`config.mk`:
```
export PLATFORM = ihp-sg13g2
export DESIGN_NAME = sr_latch_driver
export DESIGN_NICKNAME = d
export VERILOG_FILES = /design/src/rtl/sr_latch_driver_pkg.sv /design/src/rtl/sr_latch_driver_debounce_sync.sv /design/src/rtl/sr_latch_driver.sv
export SDC_FILE = /design/constraint.sdc
export NUM_CORES = 1
export LEC_CHECK = 0
export BUFFER_PORTS_ARGS = -buffer_cell sg13g2_buf_2
export CORE_UTILIZATION = 25
export DETAILED_ROUTE_END_ITERATION = 10
export GPL_TIMING_DRIVEN = 0
export PLACE_DENSITY = 0.4
export SYNTH_ARGS = -nofsm -noshare
export SYNTH_HDL_FRONTEND = slang
export SYNTH_SLANG_ARGS = --single-unit
```
`constraint.sdc`:
```
create_clock -name clk -period 2.9 [get_ports clk]
set_input_delay 0.58 -clock clk [delete_from_list [all_inputs] [get_ports clk]]
set_output_delay 0.58 -clock clk [all_outputs]
set_load 0.01 [all_outputs]
```
`src/rtl/sr_latch_driver_pkg.sv`:
```
// Purpose: shared FSM state encodings and default timing for the SR latch driver.
// Latency: none, constants only.
// Backpressure: none.
package sr_latch_driver_pkg;

  // FSM state encodings, 2-bit for compatibility with older tooling
  localparam logic [1:0] ST_IDLE    = 2'd0;
  localparam logic [1:0] ST_DRIVE_S = 2'd1;
  localparam logic [1:0] ST_DRIVE_R = 2'd2;
  localparam logic [1:0] ST_GAP     = 2'd3;

  // Simulation-friendly defaults; the board build uses DEBOUNCE_CYCLES=1_000_000
  localparam int DEBOUNCE_CYCLES_DEF = 4;
  localparam int CNT_W_DEF           = 20;
  localparam int PULSE_LEN_DEF       = 3;

endpackage

```
`src/rtl/sr_latch_driver_debounce_sync.sv`:
```
// Purpose: 2-flop synchroniser followed by a stable-level debouncer for one button.
// Latency: level changes 2 + DEBOUNCE_CYCLES edges after the raw input changes.
// Backpressure: none; a change shorter than DEBOUNCE_CYCLES is never accepted.
module debounce_sync
  import sr_latch_driver_pkg::*;
#(
  parameter int DEBOUNCE_CYCLES = DEBOUNCE_CYCLES_DEF,
  parameter int CNT_W           = CNT_W_DEF
) (
  input  logic clk,
  input  logic rst_n,
  input  logic raw,
  output logic level
);

  localparam logic [CNT_W-1:0] CNT_LAST = CNT_W'(DEBOUNCE_CYCLES - 1);

  logic             r_sync1;
  logic             r_sync2;
  logic [CNT_W-1:0] r_cnt;
  logic             r_level;

  // Synchronise the raw button, then count consecutive cycles it disagrees with the accepted level
  always_ff @(posedge clk) begin
    if (!rst_n) begin
      r_sync1 <= 1'b0;
      r_sync2 <= 1'b0;
      r_cnt   <= '0;
      r_level <= 1'b0;
    end else begin
      r_sync1 <= raw;
      r_sync2 <= r_sync1;
      if (r_sync2 == r_level) begin
        r_cnt <= '0;
      end else if (r_cnt == CNT_LAST) begin
        r_cnt   <= '0;
        r_level <= r_sync2;
      end else begin
        r_cnt <= r_cnt + 1'b1;
      end
    end
  end

  assign level = r_level;

endmodule

```
`src/rtl/sr_latch_driver.sv`:
```
// Purpose: turns debounced set/reset presses into timed E/S or E/R pulses, never S and R together.
// Latency: pulse starts 2 edges after the debounced rise; commands spaced PULSE_LEN+2 cycles.
// Backpressure: presses during a pulse or gap wait in pending flags; simultaneous requests are dropped with conflict.
module sr_latch_driver
  import sr_latch_driver_pkg::*;
#(
  parameter int DEBOUNCE_CYCLES = DEBOUNCE_CYCLES_DEF,
  parameter int CNT_W           = CNT_W_DEF,
  parameter int PULSE_LEN       = PULSE_LEN_DEF
) (
  input  logic clk,
  input  logic rst_n,
  input  logic btn_set,
  input  logic btn_rst,
  output logic E,
  output logic S,
  output logic R,
  output logic busy,
  output logic conflict
);

  localparam int             PW         = $clog2(PULSE_LEN + 1);
  localparam logic [PW-1:0]  PULSE_LAST = PW'(PULSE_LEN - 1);

  logic          w_set_lvl;
  logic          w_rst_lvl;
  logic          w_set_rise;
  logic          w_rst_rise;
  logic          w_idle;
  logic          w_conflict;
  logic          w_take_set;
  logic          w_take_rst;

  logic          r_set_lvl_d;
  logic          r_rst_lvl_d;
  logic          r_set_p;
  logic          r_rst_p;
  logic [1:0]    r_state;
  logic [PW-1:0] r_cnt;
  logic          r_e;
  logic          r_s;
  logic          r_r;
  logic          r_conflict;

  debounce_sync #(
    .DEBOUNCE_CYCLES (DEBOUNCE_CYCLES),
    .CNT_W           (CNT_W)
  ) u_db_set (
    .clk   (clk),
    .rst_n (rst_n),
    .raw   (btn_set),
    .level (w_set_lvl)
  );

  debounce_sync #(
    .DEBOUNCE_CYCLES (DEBOUNCE_CYCLES),
    .CNT_W           (CNT_W)
  ) u_db_rst (
    .clk   (clk),
    .rst_n (rst_n),
    .raw   (btn_rst),
    .level (w_rst_lvl)
  );

  // Only presses (0->1) make commands; releases are ignored
  assign w_set_rise = w_set_lvl & ~r_set_lvl_d;
  assign w_rst_rise = w_rst_lvl & ~r_rst_lvl_d;

  // Pending flags are only consumed while idle
  assign w_idle     = (r_state == ST_IDLE);
  assign w_conflict = w_idle & r_set_p & r_rst_p;
  assign w_take_set = w_idle & r_set_p & ~r_rst_p;
  assign w_take_rst = w_idle & r_rst_p & ~r_set_p;

  // Edge detect history and pending flags; a rise on the consuming edge survives the clear
  always_ff @(posedge clk) begin
    if (!rst_n) begin
      r_set_lvl_d <= 1'b0;
      r_rst_lvl_d <= 1'b0;
      r_set_p     <= 1'b0;
      r_rst_p     <= 1'b0;
    end else begin
      r_set_lvl_d <= w_set_lvl;
      r_rst_lvl_d <= w_rst_lvl;
      r_set_p     <= (r_set_p & ~(w_conflict | w_take_set)) | w_set_rise;
      r_rst_p     <= (r_rst_p & ~(w_conflict | w_take_rst)) | w_rst_rise;
    end
  end

  // Command FSM with registered drive outputs, loaded on the same edge as the state change
  always_ff @(posedge clk) begin
    if (!rst_n) begin
      r_state    <= ST_IDLE;
      r_cnt      <= '0;
      r_e        <= 1'b0;
      r_s        <= 1'b0;
      r_r        <= 1'b0;
      r_conflict <= 1'b0;
    end else begin
      r_conflict <= 1'b0;
      case (r_state)
        ST_IDLE: begin
          if (w_conflict) begin
            r_conflict <= 1'b1;
          end else if (w_take_set) begin
            r_state <= ST_DRIVE_S;
            r_cnt   <= PULSE_LAST;
            r_e     <= 1'b1;
            r_s     <= 1'b1;
            r_r     <= 1'b0;
          end else if (w_take_rst) begin
            r_state <= ST_DRIVE_R;
            r_cnt   <= PULSE_LAST;
            r_e     <= 1'b1;
            r_s     <= 1'b0;
            r_r     <= 1'b1;
          end
        end
        ST_DRIVE_S, ST_DRIVE_R: begin
          if (r_cnt == '0) begin
            r_state <= ST_GAP;
            r_e     <= 1'b0;
            r_s     <= 1'b0;
            r_r     <= 1'b0;
          end else begin
            r_cnt <= r_cnt - 1'b1;
          end
        end
        ST_GAP: begin
          r_state <= ST_IDLE;
        end
        default: begin
          r_state <= ST_IDLE;
          r_e     <= 1'b0;
          r_s     <= 1'b0;
          r_r     <= 1'b0;
        end
      endcase
    end
  end

  assign E        = r_e;
  assign S        = r_s;
  assign R        = r_r;
  assign busy     = (r_state != ST_IDLE);
  assign conflict = r_conflict;

endmodule

```
`ihp-sg13g2_excerpts/config.mk`:
```
# Some lines of ihp-sg13g2/config.mk
# A value set with ?= is a default, which the design's own settings replace.
export DONT_USE_CELLS += \
sg13g2_lgcp_1 \
sg13g2_sighold \
sg13g2_slgcp_1 \
sg13g2_dfrbp_2
export IO_PLACER_V ?= Metal2
export IO_PLACER_H ?= Metal3
export CORE_MARGIN ?= 17.5
export PLACE_DENSITY ?= 0.65
export MIN_ROUTING_LAYER    ?= Metal2
export MAX_ROUTING_LAYER    ?= Metal5
```
`ihp-sg13g2_excerpts/tech.lef`:
```
# Some lines of ihp-sg13g2/lef/sg13g2_tech.lef
LAYER Metal1
  TYPE ROUTING ;
  DIRECTION HORIZONTAL ;
  PITCH 0.42 ;
  WIDTH 0.16 ;
END Metal1
LAYER Metal2
  TYPE ROUTING ;
  DIRECTION VERTICAL ;
  PITCH 0.48 ;
  WIDTH 0.20 ;
END Metal2
LAYER Metal3
  TYPE ROUTING ;
  DIRECTION HORIZONTAL ;
  PITCH 0.42 ;
  WIDTH 0.20 ;
END Metal3
LAYER Metal4
  TYPE ROUTING ;
  DIRECTION VERTICAL ;
  PITCH 0.48 ;
  WIDTH 0.20 ;
END Metal4
LAYER Metal5
  TYPE ROUTING ;
  DIRECTION HORIZONTAL ;
  PITCH 0.42 ;
  WIDTH 0.20 ;
END Metal5
# Some lines of ihp-sg13g2/lef/sg13g2_stdcell.lef
SITE CoreSite
  CLASS CORE ;
  SIZE 0.48 BY 3.78 ;
END CoreSite
```
`ihp-sg13g2_excerpts/setRC.tcl`:
```
# Some lines of ihp-sg13g2/setRC.tcl
# Resistance in kohm and capacitance in pF, per um of wire. Final timing uses extracted values instead.
set_layer_rc -layer Metal2 -resistance 2.53519E-03 -capacitance 1.69121E-04
set_layer_rc -layer Metal3 -resistance 1.54329E-03 -capacitance 1.82832E-04
set_layer_rc -layer Metal4 -resistance 6.31424E-04 -capacitance 1.66454E-04
set_layer_rc -layer Metal5 -resistance 6.84051E-04 -capacitance 8.57431E-05
set_wire_rc -signal -resistance 2.07259E-03 -capacitance 1.73072E-04
set_wire_rc -clock -resistance 2.48603E-03 -capacitance 1.44812E-04
```
`ihp-sg13g2_excerpts/cells.lib`:
```
/* Parts of the Liberty data used for synthesis and timing (excerpt, values as in the source). It
   holds, for a selection of cell families, the type with the most instances after synthesis of the
   first run. Some cells of the worst setup path after synthesis of the first run are included. Some
   of that path's arcs have their delay table, with only the index points near the path's slews and
   loads. Where several tables fit an arc's edges, the slowest sets its delay; tables that set no
   delay on this path are left out. Further tables are examples, with their first few index points
   only. Everything else is left out. */
/* ihp-sg13g2/lib/sg13g2_stdcell_typ_1p20V_25C.lib */
library (sg13g2_stdcell_typ_1p20V_25C) {
  delay_model : table_lookup;
  capacitive_load_unit (1,pf);
  leakage_power_unit : "1pW";
  time_unit : "1ns";
  voltage_unit : "1V";
  nom_temperature : 25;
  nom_voltage : 1.2;
  operating_conditions (sg13g2_stdcell_typ_1p20V_25C) {
    process : 1;
    temperature : 25;
    voltage : 1.2;
  }
  power_lut_template (POWER_7x7ds1) {
    variable_1 : input_transition_time;
    variable_2 : total_output_net_capacitance;
  }
  lu_table_template (TIMING_DELAY_7x7ds1) {
    variable_1 : input_net_transition;
    variable_2 : total_output_net_capacitance;
  }
  power_lut_template (passive_POWER_7x1ds1) {
    variable_1 : input_transition_time;
  }
  cell (sg13g2_a21o_1) {
    area : 12.7008;
    pin (X) {
      direction : "output";
      function : "((A1*A2)+B1)";
      timing () {
        related_pin : "B1";
        timing_sense : positive_unate;
        timing_type : combinational;
        when : "(A1 * !A2)";
        cell_fall (TIMING_DELAY_7x7ds1) {
          index_1 ("0.0186, 0.0966");
          index_2 ("0.001, 0.0234");
          values ( \
            "0.0901402, 0.154753", \
            "0.12255, 0.187535" \
          );
        }
      }
    }
    pin (A1) {
      direction : "input";
      capacitance : 0.00271758;
      rise_capacitance : 0.00270998;
      fall_capacitance : 0.00272519;
    }
    pin (A2) {
      direction : "input";
      capacitance : 0.00280734;
      rise_capacitance : 0.00285139;
      fall_capacitance : 0.00276328;
    }
    pin (B1) {
      direction : "input";
      capacitance : 0.00263163;
      rise_capacitance : 0.00269596;
      fall_capacitance : 0.00256731;
    }
  }
  cell (sg13g2_a21oi_1) {
    area : 9.072;
    cell_leakage_power : 114.477;
    pin (Y) {
      direction : "output";
      function : "!((A1*A2)+B1)";
    }
    pin (A1) {
      direction : "input";
      capacitance : 0.00301392;
      rise_capacitance : 0.00298592;
      fall_capacitance : 0.00304192;
    }
    pin (A2) {
      direction : "input";
      capacitance : 0.00304949;
      rise_capacitance : 0.00309582;
      fall_capacitance : 0.00300316;
    }
    pin (B1) {
      direction : "input";
      capacitance : 0.00287829;
      rise_capacitance : 0.0029488;
      fall_capacitance : 0.00280779;
    }
  }
  cell (sg13g2_buf_4) {
    area : 14.5152;
    pin (X) {
      direction : "output";
      function : "A";
      timing () {
        related_pin : "A";
        timing_sense : positive_unate;
        timing_type : combinational;
        cell_fall (TIMING_DELAY_7x7ds1) {
          index_1 ("0.0186, 0.0966");
          index_2 ("0.001, 0.0936");
          values ( \
            "0.0624446, 0.126646", \
            "0.0998451, 0.165055" \
          );
        }
      }
    }
    pin (A) {
      direction : "input";
      capacitance : 0.00370215;
      rise_capacitance : 0.0038592;
      fall_capacitance : 0.00354511;
    }
  }
  cell (sg13g2_dfrbpq_1) {
    area : 48.9888;
    cell_leakage_power : 510.516;
    pin (Q) {
      direction : "output";
      function : "IQ";
    }
    pin (CLK) {
      direction : "input";
      capacitance : 0.00276968;
      rise_capacitance : 0.00296935;
      fall_capacitance : 0.00253673;
      internal_power () {
        rise_power (passive_POWER_7x1ds1) {
          index_1 ("0.0186, 0.0966, 0.174");
          values ( \
            "0.0110468, 0.0106605, 0.0106869" \
          );
        }
      }
    }
    pin (D) {
      direction : "input";
      capacitance : 0.00141962;
      rise_capacitance : 0.00140953;
      fall_capacitance : 0.00142972;
    }
    pin (RESET_B) {
      direction : "input";
      capacitance : 0.00508666;
      rise_capacitance : 0.00509659;
      fall_capacitance : 0.00507838;
    }
    ff (IQ,IQN) {
      clear : "RESET_B'";
      clocked_on : "CLK";
      next_state : "D";
    }
  }
  cell (sg13g2_nand2_1) {
    area : 7.2576;
    pin (Y) {
      direction : "output";
      function : "!(A*B)";
      timing () {
        related_pin : "A";
        timing_sense : negative_unate;
        timing_type : combinational;
        cell_fall (TIMING_DELAY_7x7ds1) {
          index_1 ("0.0186, 0.0966, 0.174");
          index_2 ("0.001, 0.0234");
          values ( \
            "0.0301493, 0.124142", \
            "0.0529312, 0.165599", \
            "0.0657727, 0.201198" \
          );
        }
      }
    }
    pin (A) {
      direction : "input";
      capacitance : 0.00288593;
      rise_capacitance : 0.00292764;
      fall_capacitance : 0.00284422;
    }
    pin (B) {
      direction : "input";
      capacitance : 0.00297812;
      rise_capacitance : 0.00309603;
      fall_capacitance : 0.0028602;
    }
  }
  cell (sg13g2_nor2_1) {
    area : 7.2576;
    cell_leakage_power : 82.9235;
    pin (Y) {
      direction : "output";
      function : "!(A+B)";
      timing () {
        related_pin : "A";
        timing_sense : negative_unate;
        timing_type : combinational;
        cell_rise (TIMING_DELAY_7x7ds1) {
          index_1 ("0.0186, 0.0966");
          index_2 ("0.001, 0.0234");
          values ( \
            "0.0419479, 0.172917", \
            "0.0656106, 0.20404" \
          );
        }
      }
      internal_power () {
        related_pin : "B";
        rise_power (POWER_7x7ds1) {
          index_1 ("0.0186, 0.0966, 0.174");
          index_2 ("0.001, 0.0234, 0.039");
          values ( \
            "0.00214703, 0.00254861, 0.00255102", \
            "0.00206685, 0.00230515, 0.00233929", \
            "0.00221496, 0.00228389, 0.00230219" \
          );
        }
      }
    }
    pin (A) {
      direction : "input";
      capacitance : 0.00304068;
      rise_capacitance : 0.00301218;
      fall_capacitance : 0.00306918;
    }
    pin (B) {
      direction : "input";
      capacitance : 0.00291906;
      rise_capacitance : 0.00299277;
      fall_capacitance : 0.00284534;
    }
  }
  cell (sg13g2_o21ai_1) {
    area : 9.072;
    cell_leakage_power : 126.64;
    pin (Y) {
      direction : "output";
      function : "!((A1+A2)*B1)";
    }
    pin (A1) {
      direction : "input";
      capacitance : 0.00337155;
      rise_capacitance : 0.00346418;
      fall_capacitance : 0.00327892;
    }
    pin (A2) {
      direction : "input";
      capacitance : 0.0033406;
      rise_capacitance : 0.00352754;
      fall_capacitance : 0.00315366;
    }
    pin (B1) {
      direction : "input";
      capacitance : 0.00320963;
      rise_capacitance : 0.00329962;
      fall_capacitance : 0.00311964;
    }
  }
}
```
Use of the excerpt's cells after synthesis of the first run --
Instances and area:
- dfrbpq_1 | number 58, area 2841.4 um^2
- nor2_1 | number 35, area 254.0 um^2
- a21oi_1 | number 19, area 172.4 um^2
- o21ai_1 | number 19, area 172.4 um^2
- nand2_1 | number 17, area 123.4 um^2
- buf_4 | number 4, area 58.1 um^2
- a21o_1 | number 4, area 50.8 um^2
- other types (25) | number 141, area 1614.7 um^2
- all cells | number 297, area 5287.1 um^2

Cell delays on the worst setup path before layout of the first run --
OpenSTA, ideal clock, no wires.
Launch: path kind in2reg, input arrival 0.5800 ns
Arcs:
- buf_1 | pins A to X, edges rise to rise, slew at the input 0.0000 ns, output load 0.0184 pF, cell delay 0.0926 ns, arrival at the output 0.6726 ns
- nand2_1 | pins A to Y, edges rise to fall, slew at the input 0.0835 ns, output load 0.0085 pF, cell delay 0.0857 ns, arrival at the output 0.7583 ns
- a21o_1 | pins B1 to X, edges fall to fall, slew at the input 0.0697 ns, output load 0.0036 pF, cell delay 0.1187 ns, arrival at the output 0.8770 ns
- buf_4 | pins A to X, edges fall to fall, slew at the input 0.0298 ns, output load 0.0309 pF, cell delay 0.0886 ns, arrival at the output 0.9656 ns
- buf_8 | pins A to X, edges fall to fall, slew at the input 0.0384 ns, output load 0.0307 pF, cell delay 0.0830 ns, arrival at the output 1.0486 ns
- nor2_1 | pins A to Y, edges fall to rise, slew at the input 0.0276 ns, output load 0.0014 pF, cell delay 0.0471 ns, arrival at the output 1.0957 ns
At the end point: arrival 1.0957 ns, data required time 2.7785 ns, slack 1.6829 ns

==> results of run 1 <==
layout by cell type (no fill, tap or decap), types with 3 or more instances in the layout:
| master | n |
|---|---|
| inv_1 | 21 |
| buf_2 | 11 |
| nand4_1 | 12 |
| nand2_1 | 17 |
| xor2_1 | 15 |
| and4_1 | 7 |
| buf_8 | 3 |
| nand3_1 | 15 |
| nor2_1 | 35 |
| nor3_1 | 5 |
| o21ai_1 | 19 |
| xnor2_1 | 13 |
| a21o_1 | 4 |
| tiehi | 58 |
| nor4_1 | 9 |
| or3_1 | 10 |
| buf_16 | 16 |
| buf_4 | 4 |
| a21oi_1 | 19 |
| dfrbpq_1 | 58 |
| buf_1 | 11 |
| and2_1 | 12 |
| or4_1 | 4 |
power by group through the flow:
stage / clock network [mW] / registers [mW] / logic, mW
5_1_grt: 1.21 / 1.11 / 0.0652
4_1_cts: 1.17 / 1.11 / 0.0575
3_3_place_gp: 0 / 1.11 / 0.0556
3_5_place_dp: 0 / 1.11 / 0.0573
2_1_floorplan: 0 / 1.11 / 0.0383
6_report: 1.14 / 1.11 / 0.0569
critical path: cells and delay by family (launching register included):
family                 cells  cell delay [ps]
AND/OR/NAND/NOR            1              160
buffers and inverters      4              450
flip-flops                 1              170
final cells by class:
class	instances	area, um2
Buffer	13	163
Clock buffer	17	749
Clock inverter	6	32.7
Fill cell	1378	14200
Inverter	15	81.6
Multi-Input combinational cell	210	2190
Sequential cell	58	2840
Tie cell	58	421
Timing Repair Buffer	15	122
sequential cells by signal, indices dropped and copies added, names as in the netlist:
name and cells:
r_set_lvl_d 1, u_db_rst.r_sync1 1, u_db_rst.level 1, r_rst_p 1, r_rst_lvl_d 1, u_db_set.level 1
u_db_set.r_sync2 1, conflict 1, u_db_set.r_sync1 1, r_cnt 2, u_db_rst.r_sync2 1, E 1
S 1, u_db_rst.r_cnt 20, r_set_p 1, r_state 2, u_db_set.r_cnt 20, R 1
metrics by stage:
step                      instances  hold slack [ps]  total power [mW]  setup slack (ps)  area (um2)
after global placement          361              251              1.17              1470        5760
after CTS                       392              263              2.33              1200        6600
after floorplan                 354              245              1.15              1680        5700
after global routing            392              258              2.38              1050        6600
after detailed placement        369              251              1.17              1080        5820
final                           392              259              2.30              1230        6600
layer usage:
| metal | global-route usage (%) | up-vias | share of wire (%) |
|---|---|---|---|
| Metal1 | - | 1215 | - |
| Metal2 | 8.42 | 918 | 55 |
| Metal3 | 5.88 | 9 | 44 |
| Metal4 | 0 | 0 | 0.28 |
| Metal5 | 0 | - | 0 |
cells by family (layout without fill, tap and decap cells):
group / count (synthesis) / after routing
simple gates: 134 / 134
flops: 58 / 58
compound gates: 45 / 45
xor+xnor: 28 / 28
buf+inv: 28 / 66
mux: 3 / 3
other cells: 1 / 58
worst max path at each step:
stage / start / endpoint / slack [ps]
floorplan: rst_n / u_db_rst.r_cnt[7]$_SDFF_PP0_ / 1680
global placement: rst_n / u_db_rst.r_cnt[6]$_SDFF_PP0_ / 1470
detailed placement: rst_n / u_db_rst.r_cnt[6]$_SDFF_PP0_ / 1080
CTS: r_state[1]$_SDFFE_PN0P_ / busy / 1200
global route: u_db_set.r_cnt[16]$_SDFF_PP0_ / u_db_set.r_cnt[8]$_SDFF_PP0_ / 1050
finish: r_state[1]$_SDFFE_PN0P_ / busy / 1230
==> impl_metrics.yaml, run 1 <==
power_and_ir_drop:
  leakage_nw: 917
  p_int_mw: 1.95
  p_comb_share_pct: 2.5
  vdd_drop_max_mv: 3.84
  switchingPower_uw: 349
  p_seq_share_pct: 48.0
  p_per_area_nw_per_um2: 348
  p_clk_share_pct: 49.5
  swShare_pct: 15.2
route:
  vias: 2142
  totalWireLength_um: 7740
  metal4_length_um: 22
  wl_metal2_um: 4280
  dr_wl_metal3_um: 3440
  via_per_inst: 5.46
  drt-initial-drc-count: 53
  ant_nets: 0
  dr.pass1.iters: 4
  wl_per_cell_um: 19.7
  drc: 0
placed_design:
  portBuffers: 7
  routabilityCongestion: 0.443
  post-dp-hpwl_um: 5560
setup_path:
  crit_fanout: 8
  path_class: "reg -> out"
  cpMostUsedCell: "buf_1"
  arrival_ps: 1090
  reg2regPathDepth: 8
  worst_path_largest_cell_delay_ps: 170
  r2r_setup_slack_ps: 1280
  cp_data_required_time_ps: 2320
  worstSetupStartpointType: "flop"
  path_cells: "buf_1 > buf_1 > nor2_1 > inv_1 > buf_2"
  rr_startpoint: "u_db_set.r_cnt[16]$_SDFF_PP0_"
  slowest_stage: "dfrbpq_1"
  worstSetupEndpointType: "primary output"
  regToRegEndpoint: "u_db_set.r_cnt[10]$_SDFF_PP0_"
layout:
  diodes: 0
  syn_to_final_growth_pct: 24.9
  final_nets: 392
  fin_util_pct: 31.7
  drive_above_1_share_pct: 9.18
clock_network:
  post_cts.repair.setup_buffers: 0
  htree_levels: 4
  clkSinkCount: 58
  path_clk_slew_ps: 30
  ctsHoldBuffers: 0
  cts_buffers: 17
  clock_path_buffers: 2
  clock_latency_ps: 300
  cts-root-buf: "buf_8"
  cts_tree: "done"
  cts_resized: 0
synthesis:
  synth_cell_type_count: 32
  yosysTopAreaCellShare_pct: 53.7
  synth_comb_area_leader: "simple AND/OR/NAND/NOR gates"
  synth_flop_cell: "dfrbpq_1"
  synth-seq-cells: 58
  synth_compound_area_share_pct: 8.17
  synth_area_leaders: "dfrbpq_1, nor2_1, xor2_1"
  yosysSeqAreaShare_pct: 53.7
  yosys-top-cells-count: "dfrbpq_1, nor2_1, a21oi_1, o21ai_1, nand2_1"
  synthXorXnorAreaFrac_pct: 7.69
  netlist_area_um2: 5290
  synth.most_common_cell: "dfrbpq_1"
  yosysTopAreaCell: "dfrbpq_1"
  syn_inst: 297
  synth-warning-count: 1
  synthSimpleGateAreaFrac_pct: 24.2
  syn_avg_cell_area_um2: 17.8
  synthMuxAreaShare_pct: 1.41
run:
  drv_cap: 0
timing:
  fin_crit_sh_pct: 57.5
  fin_setup_tns_ps: 0
  worst_pin_slew_ps: 243
  final_max_slew_viol_count: 0
  finalSetupViolations: 0
  min_period_ps: 1670
  fmax_mhz: 599
  relSlewSlack_pct: 90.3
  hold_viol_final: 0
  skew_ps: 24.7
  rsz0062_at_grt: "no"
  drv_fanout: 1
worst_hold_path:
  min_from: "u_db_set.r_sync1$_SDFF_PN0_"
  min_path_cells: 1
  min_path_type: "reg -> reg"
  hold_end: "u_db_set.r_sync2$_SDFF_PN0_"
die:
  pin_count: 9
  start_util_pct: 25.4
  num_tap_cells: 0
  row_count: 38
  die_width_um: 180
  dieArea_um2: 32600
  dieHeight_um: 180
  design.core.area_um2: 20800
global_routing:
  grt_pass1_vias: 2294
  grt_max_degree: 17
  grt_pass1_wl_um: 13200
  grt_use_total_pct: 3.51
  grt_antenna_before_repair: 0
  overflow: 0
outcome:
  status: "finished with violations"
  failed_checks: "fanout limit"
Power figures use the tool's default switching activity.
==> run 2: changes to the inputs <==
--- a/config.mk
+++ b/config.mk
@@ -9,7 +9,7 @@
 export CORE_UTILIZATION = 25
 export DETAILED_ROUTE_END_ITERATION = 10
 export GPL_TIMING_DRIVEN = 0
-export PLACE_DENSITY = 0.4
+export PLACE_DENSITY = 0.42
 export SYNTH_ARGS = -nofsm -noshare
 export SYNTH_HDL_FRONTEND = slang
 export SYNTH_SLANG_ARGS = --single-unit
==> constraint.sdc (replaced) <==
create_clock -name clk -period 1.35 [get_ports clk]
set_input_delay 0.27 -clock clk [delete_from_list [all_inputs] [get_ports clk]]
set_output_delay 0.27 -clock clk [all_outputs]
set_load 0.01 [all_outputs]
==> run 2 against run 1 <==
The run still ends with fanout limit unresolved. Cell count grew 3.8%. Via count increased by 2.8%. Combinational power up 130%. Die area unchanged. Sequential power is 110% higher. Core utilization is 1.3 points higher. Non-clock buffer count is 15 higher. Register-to-register slack got worse by 1200 ps. Critical endpoint is now u_db_set.r_cnt[18]$_SDFF_PP0_. Largest cell class unchanged. Largest power group unchanged.
==> impl_metrics.yaml, run 2 (synthesized netlist as in run 1, its figures left out) <==
setup_path:
  cp_data_required_time_ps: 1520
  r2r_setup_slack_ps: 110
  crit_fanout: 8
  worstSetupEndpointType: "flop"
  crit_path_start: "u_db_set.r_cnt[2]$_SDFF_PP0_"
  rr_startpoint: "u_db_set.r_cnt[2]$_SDFF_PP0_"
  regToRegEndpoint: "u_db_set.r_cnt[18]$_SDFF_PP0_"
  cp-endpoint: "u_db_set.r_cnt[18]$_SDFF_PP0_"
  arrival_ps: 1410
  worstSetupStartpointType: "flop"
  reg2regPathDepth: 8
  path_class: "reg -> reg"
timing:
  fin_crit_sh_pct: 91.6
  relSlewSlack_pct: 92.4
  skew_ps: 17.5
  finalSetupViolations: 0
  fmax_mhz: 808
  drv_fanout: 1
  final_max_slew_viol_count: 0
  fin_setup_tns_ps: 0
  hold_viol_final: 0
  worst_pin_slew_ps: 192
  fin_ws_ps: 113
  min_period_ps: 1240
clock_network:
  cts-root-buf: "buf_8"
  clock_latency_ps: 300
  clkSinkCount: 58
  ctsHoldBuffers: 0
  cts_buffers: 17
  cts_tree: "done"
  htree_levels: 4
  clock_path_buffers: 2
  path_clk_slew_ps: 30
power_and_ir_drop:
  p_clk_share_pct: 49.4
  p_int_mw: 4.20
  switchingPower_uw: 756
  p_seq_share_pct: 47.9
  vdd_drop_max_mv: 18.8
  p_per_area_nw_per_um2: 721
  leakage_nw: 903
  p_comb_share_pct: 2.6
  swShare_pct: 15.3
die:
  design.core.area_um2: 20800
  die_width_um: 180
  num_tap_cells: 0
  dieHeight_um: 180
  pin_count: 9
  row_count: 38
  start_util_pct: 25.4
  dieArea_um2: 32600
layout:
  fin_util_pct: 33.0
  final_cells: 407
  diodes: 0
  layout_commonest_cell: "tiehi"
  multi_input_area_um2: 2270
  final_cell_mix: "tiehi, dfrbpq_1, nor2_1, inv_1"
  syn_to_final_growth_pct: 30.0
  regArea_um2: 2860
  drive_above_1_share_pct: 15.5
  top_regs: "u_db_rst.r_cnt x20, u_db_set.r_cnt x20"
  fill_cells: 1371
  fin_area_um2: 6870
  final_nets: 407
route:
  vias: 2203
  dr.pass1.iters: 4
  via_per_inst: 5.41
  drc: 0
  ant_nets: 0
  drt-initial-drc-count: 80
  totalWireLength_um: 7990
  wl_per_cell_um: 19.6
placed_design:
  place_area_um2: 5820
  post-dp-hpwl_um: 5570
  portBuffers: 7
  dp_cells: 369
  routabilityCongestion: 0.447
  place_ws_ps: -278
global_routing:
  grt_antenna_before_repair: 0
  grt_pass1_wl_um: 13400
  grt_pass1_vias: 2252
  grt_use_total_pct: 3.61
  grt_max_degree: 17
  overflow: 0
worst_hold_path:
  min_path_type: "in -> reg"
outcome:
  failed_checks: "fanout limit"
  status: "finished with violations"
run:
  drv_cap: 0
[run 2: cell types whose count changed in the layout (fill, tap and decap cells not counted), moves of 2 or more]
cell / previous run / this run
buf_4: 4 / 7
dfrbpq_1: 58 / 49
buf_8: 3 / 5
nor4_1: 9 / 2
dfrbpq_2: 0 / 9
buf_1: 11 / 18
nor4_2: 1 / 8
buf_2: 11 / 14
[run 2: worst min-delay path by stage]
stage / start / endpoint / slack, ps / depth (start not counted)
2_1_floorplan: r_set_lvl_d$_SDFF_PN0_ / r_set_p$_SDFF_PN0_ / 250 / 1
3_3_place_gp: r_set_lvl_d$_SDFF_PN0_ / r_set_p$_SDFF_PN0_ / 250 / 1
3_5_place_dp: r_set_lvl_d$_SDFF_PN0_ / r_set_p$_SDFF_PN0_ / 250 / 1
4_1_cts: btn_rst / u_db_rst.r_sync1$_SDFF_PN0_ / 120 / 2
5_1_grt: btn_rst / u_db_rst.r_sync1$_SDFF_PN0_ / 90 / 2
6_report: btn_rst / u_db_rst.r_sync1$_SDFF_PN0_ / 130 / 2
[run 2: power by group through the flow]
stage                     Clock [mW]  Combinational (mW)  Sequential [mW]
final                           2.45               0.129             2.38
after CTS                       2.51               0.126             2.38
after detailed placement           0               0.123             2.39
after global placement             0               0.119             2.39
after floorplan                    0              0.0822             2.39
after global routing            2.59               0.147             2.38
[run 2: routing by layer]
layer	GRT usage, %	up-vias	routed length, um	part of all wire, %
Metal1	-	1249	-	-
Metal2	9.32	943	4550	57
Metal3	5.54	11	3410	43
Metal4	0.0137	0	30	0.38
Metal5	0	-	0	0
[run 2: timing repair]
item	in CTS	in global routing
setup buffers	10	7
gates resized for setup	16	18
endpoints found under the setup margin	24	22
pin swaps	5	12
[run 2: final cells by class]
type | instances | area share [%]
Buffer | 13 | 2.38
Clock buffer | 17 | 10.9
Clock inverter | 6 | 0.475
Inverter | 15 | 1.21
Multi-Input combinational cell | 210 | 33.1
Sequential cell | 58 | 41.6
Tie cell | 58 | 6.13
Timing Repair Buffer | 30 | 4.22
[run 2: critical path: stages, from the launching register on]
cell	delay, ps
dfrbpq_2	190
buf_1	100
nand4_1	110
buf_4	100
or4_1	220
buf_4	90
buf_4	90
or3_1	140
a21oi_1	70
[run 2: stage by stage]
stage | hold WS [ps] | total power [mW]
2_1_floorplan | 245 | 2.48
3_3_place_gp | 251 | 2.51
3_5_place_dp | 254 | 2.52
4_1_cts | 119 | 5.01
5_1_grt | 89.9 | 5.12
6_report | 128 | 4.96
==> run 3: changes to the inputs <==
--- a/config.mk
+++ b/config.mk
@@ -10,6 +10,8 @@
 export DETAILED_ROUTE_END_ITERATION = 10
 export GPL_TIMING_DRIVEN = 0
 export PLACE_DENSITY = 0.42
+export SETUP_SLACK_MARGIN = 0.3
+export SLEW_MARGIN = 10
 export SYNTH_ARGS = -nofsm -noshare
 export SYNTH_HDL_FRONTEND = slang
 export SYNTH_SLANG_ARGS = --single-unit
==> run 3 against run 2 <==
The run ends with fanout limit, setup timing unresolved. Global-route usage is 0.67 points higher. First-iteration DRC count is 33% higher. Clock skew is 8.6 ps lower. Count of clock-buffer cells in the layout is 9 higher.
==> impl_metrics.yaml, run 3 (synthesized netlist as in run 1, its figures left out) <==
timing:
  hold_ws_ps: 132
  hold_viol_final: 0
  fmax_mhz: 722
  relSlewSlack_pct: 92.2
  fin_crit_sh_pct: 103
  drv_fanout: 1
  fin_ws_ps: -36.0
  min_period_ps: 1390
  finalSetupViolations: 1
  final_max_slew_viol_count: 0
  worst_pin_slew_ps: 195
  fin_setup_tns_ps: -36.0
  skew_ps: 8.88
  rsz0062_at_grt: "yes"
layout:
  drive_above_1_share_pct: 27.0
  final_nets: 483
  syn_to_final_growth_pct: 53.1
  layout_commonest_cell: "buf_1"
  top_regs: "u_db_rst.r_cnt x20, u_db_set.r_cnt x20"
  diodes: 0
  final_cell_mix: "buf_1, tiehi, dfrbpq_2, buf_16, dfrbpq_1"
clock_network:
  clock_path_buffers: 2
  clock_latency_ps: 290
  cts_tree: "done"
  path_clk_slew_ps: 30
  cts_buffers: 17
  cts-root-buf: "buf_8"
  clkSinkCount: 58
  htree_levels: 4
die:
  design.core.area_um2: 20800
  pin_count: 9
  start_util_pct: 25.4
  dieHeight_um: 180
  num_tap_cells: 0
  dieArea_um2: 32600
  row_count: 38
  die_width_um: 180
setup_path:
  worstSetupStartpointType: "flop"
  cpMostUsedCell: "buf_1"
  path_class: "reg -> reg"
  crit_fanout: 4
  path_cells: "nor4_2 > nand3_1 > buf_1 > buf_1 > buf_1 > buf_1 > buf_1 > buf_1 > buf_2 > buf_2 > o21ai_1 > a21oi_1"
  slowest_stage: "dfrbpq_2"
  worst_path_largest_cell_delay_ps: 200
  cp_data_required_time_ps: 1510
  arrival_ps: 1550
  worstSetupEndpointType: "flop"
power_and_ir_drop:
  vdd_drop_max_mv: 11.2
  leakage_nw: 846
  p_per_area_nw_per_um2: 637
route:
  via_per_inst: 5.11
  drc: 0
  dr_wl_metal3_um: 3770
  wl_per_cell_um: 19.7
  totalWireLength_um: 9670
  wl_metal2_um: 5750
  dr.pass1.iters: 4
  topRoutingLayerUsed: "Metal4"
  ant_nets: 0
  drt-initial-drc-count: 106
  vias: 2515
  metal4_length_um: 152
placed_design:
  routabilityCongestion: 0.448
  post-dp-hpwl_um: 5560
  place_ws_ps: -276
  portBuffers: 7
global_routing:
  grt_use_total_pct: 4.28
  grt_pass1_vias: 2554
  grt_antenna_before_repair: 0
  overflow: 0
  grt_max_degree: 17
  grt_pass1_wl_um: 15900
outcome:
  failed_checks: "fanout limit, setup timing"
  status: "finished with violations"
worst_hold_path:
  min_path_type: "in -> reg"
run:
  drv_cap: 0
## run 3: changes by cell type in the layout (fill, tap and decap cells not counted), sizes merged
cell,delta
buf,+85
## run 3: path summary, 6_finish.rpt
check / from / endpoint / slack, ps / cells past startpoint
hold reg to reg: u_db_set.r_sync1$_SDFF_PN0_ / u_db_set.r_sync2$_SDFF_PN0_ / 260 / 1
setup / recovery: u_db_set.r_cnt[5]$_SDFF_PP0_ / u_db_set.level$_SDFFE_PN0P_ / -40 / 12
hold / removal: btn_rst / u_db_rst.r_sync1$_SDFF_PN0_ / 130 / 2
setup reg to reg: u_db_set.r_cnt[5]$_SDFF_PP0_ / u_db_set.level$_SDFFE_PN0P_ / -40 / 12
## run 3: final cells by class
class                      instances  area [um2]
fill                            1323       12700
sequential                        58        2900
multi-input combinational        210        2400
timing repair buffer             106        1190
clock buffer                      26         815
tie                               58         421
buffer                            13         247
inverter                          15        83.5
clock inverter                     6        32.7
## run 3: repair_timing
action	4_1_cts	5_1_grt
pin swaps	55	17
setup buffers	82	9
endpoints found under the setup margin	37	45
hold buffers	0	0
endpoints found under the hold margin	0	0
gates resized for setup	97	28
## run 3: worst max-delay path: cells and delay by family (launching register included)
kind            cells  cell delay (ps)
compound gates      2              160
simple gates        2              340
flops               1              200
buf+inv             8              580
## run 3: per-stage QoR
stage | utilization (%) | instances | power, mW | instance area [um2]
floorplan | - | 354 | 2.48 | 5710
global placement | 27.7 | 361 | 2.51 | 5780
detailed placement | 28.0 | 369 | 2.52 | 5840
CTS | 37.9 | 483 | 5.20 | 7890
global route | 38.9 | 492 | 5.32 | 8100
finish | 38.9 | 492 | 5.16 | 8100
## run 3: routing by layer
| metal | track usage, % | vias to the layer above |
|---|---|---|
| Metal1 | - | 1413 |
| Metal2 | 11.5 | 1074 |
| Metal3 | 6.20 | 28 |
| Metal4 | 0 | 0 |
| Metal5 | 0 | - |
## run 3: power breakdown
part | internal (mW) | switching [mW]
Combinational | 0.108 | 0.100
Sequential | 2.37 | 0.0110
Clock | 1.86 | 0.711
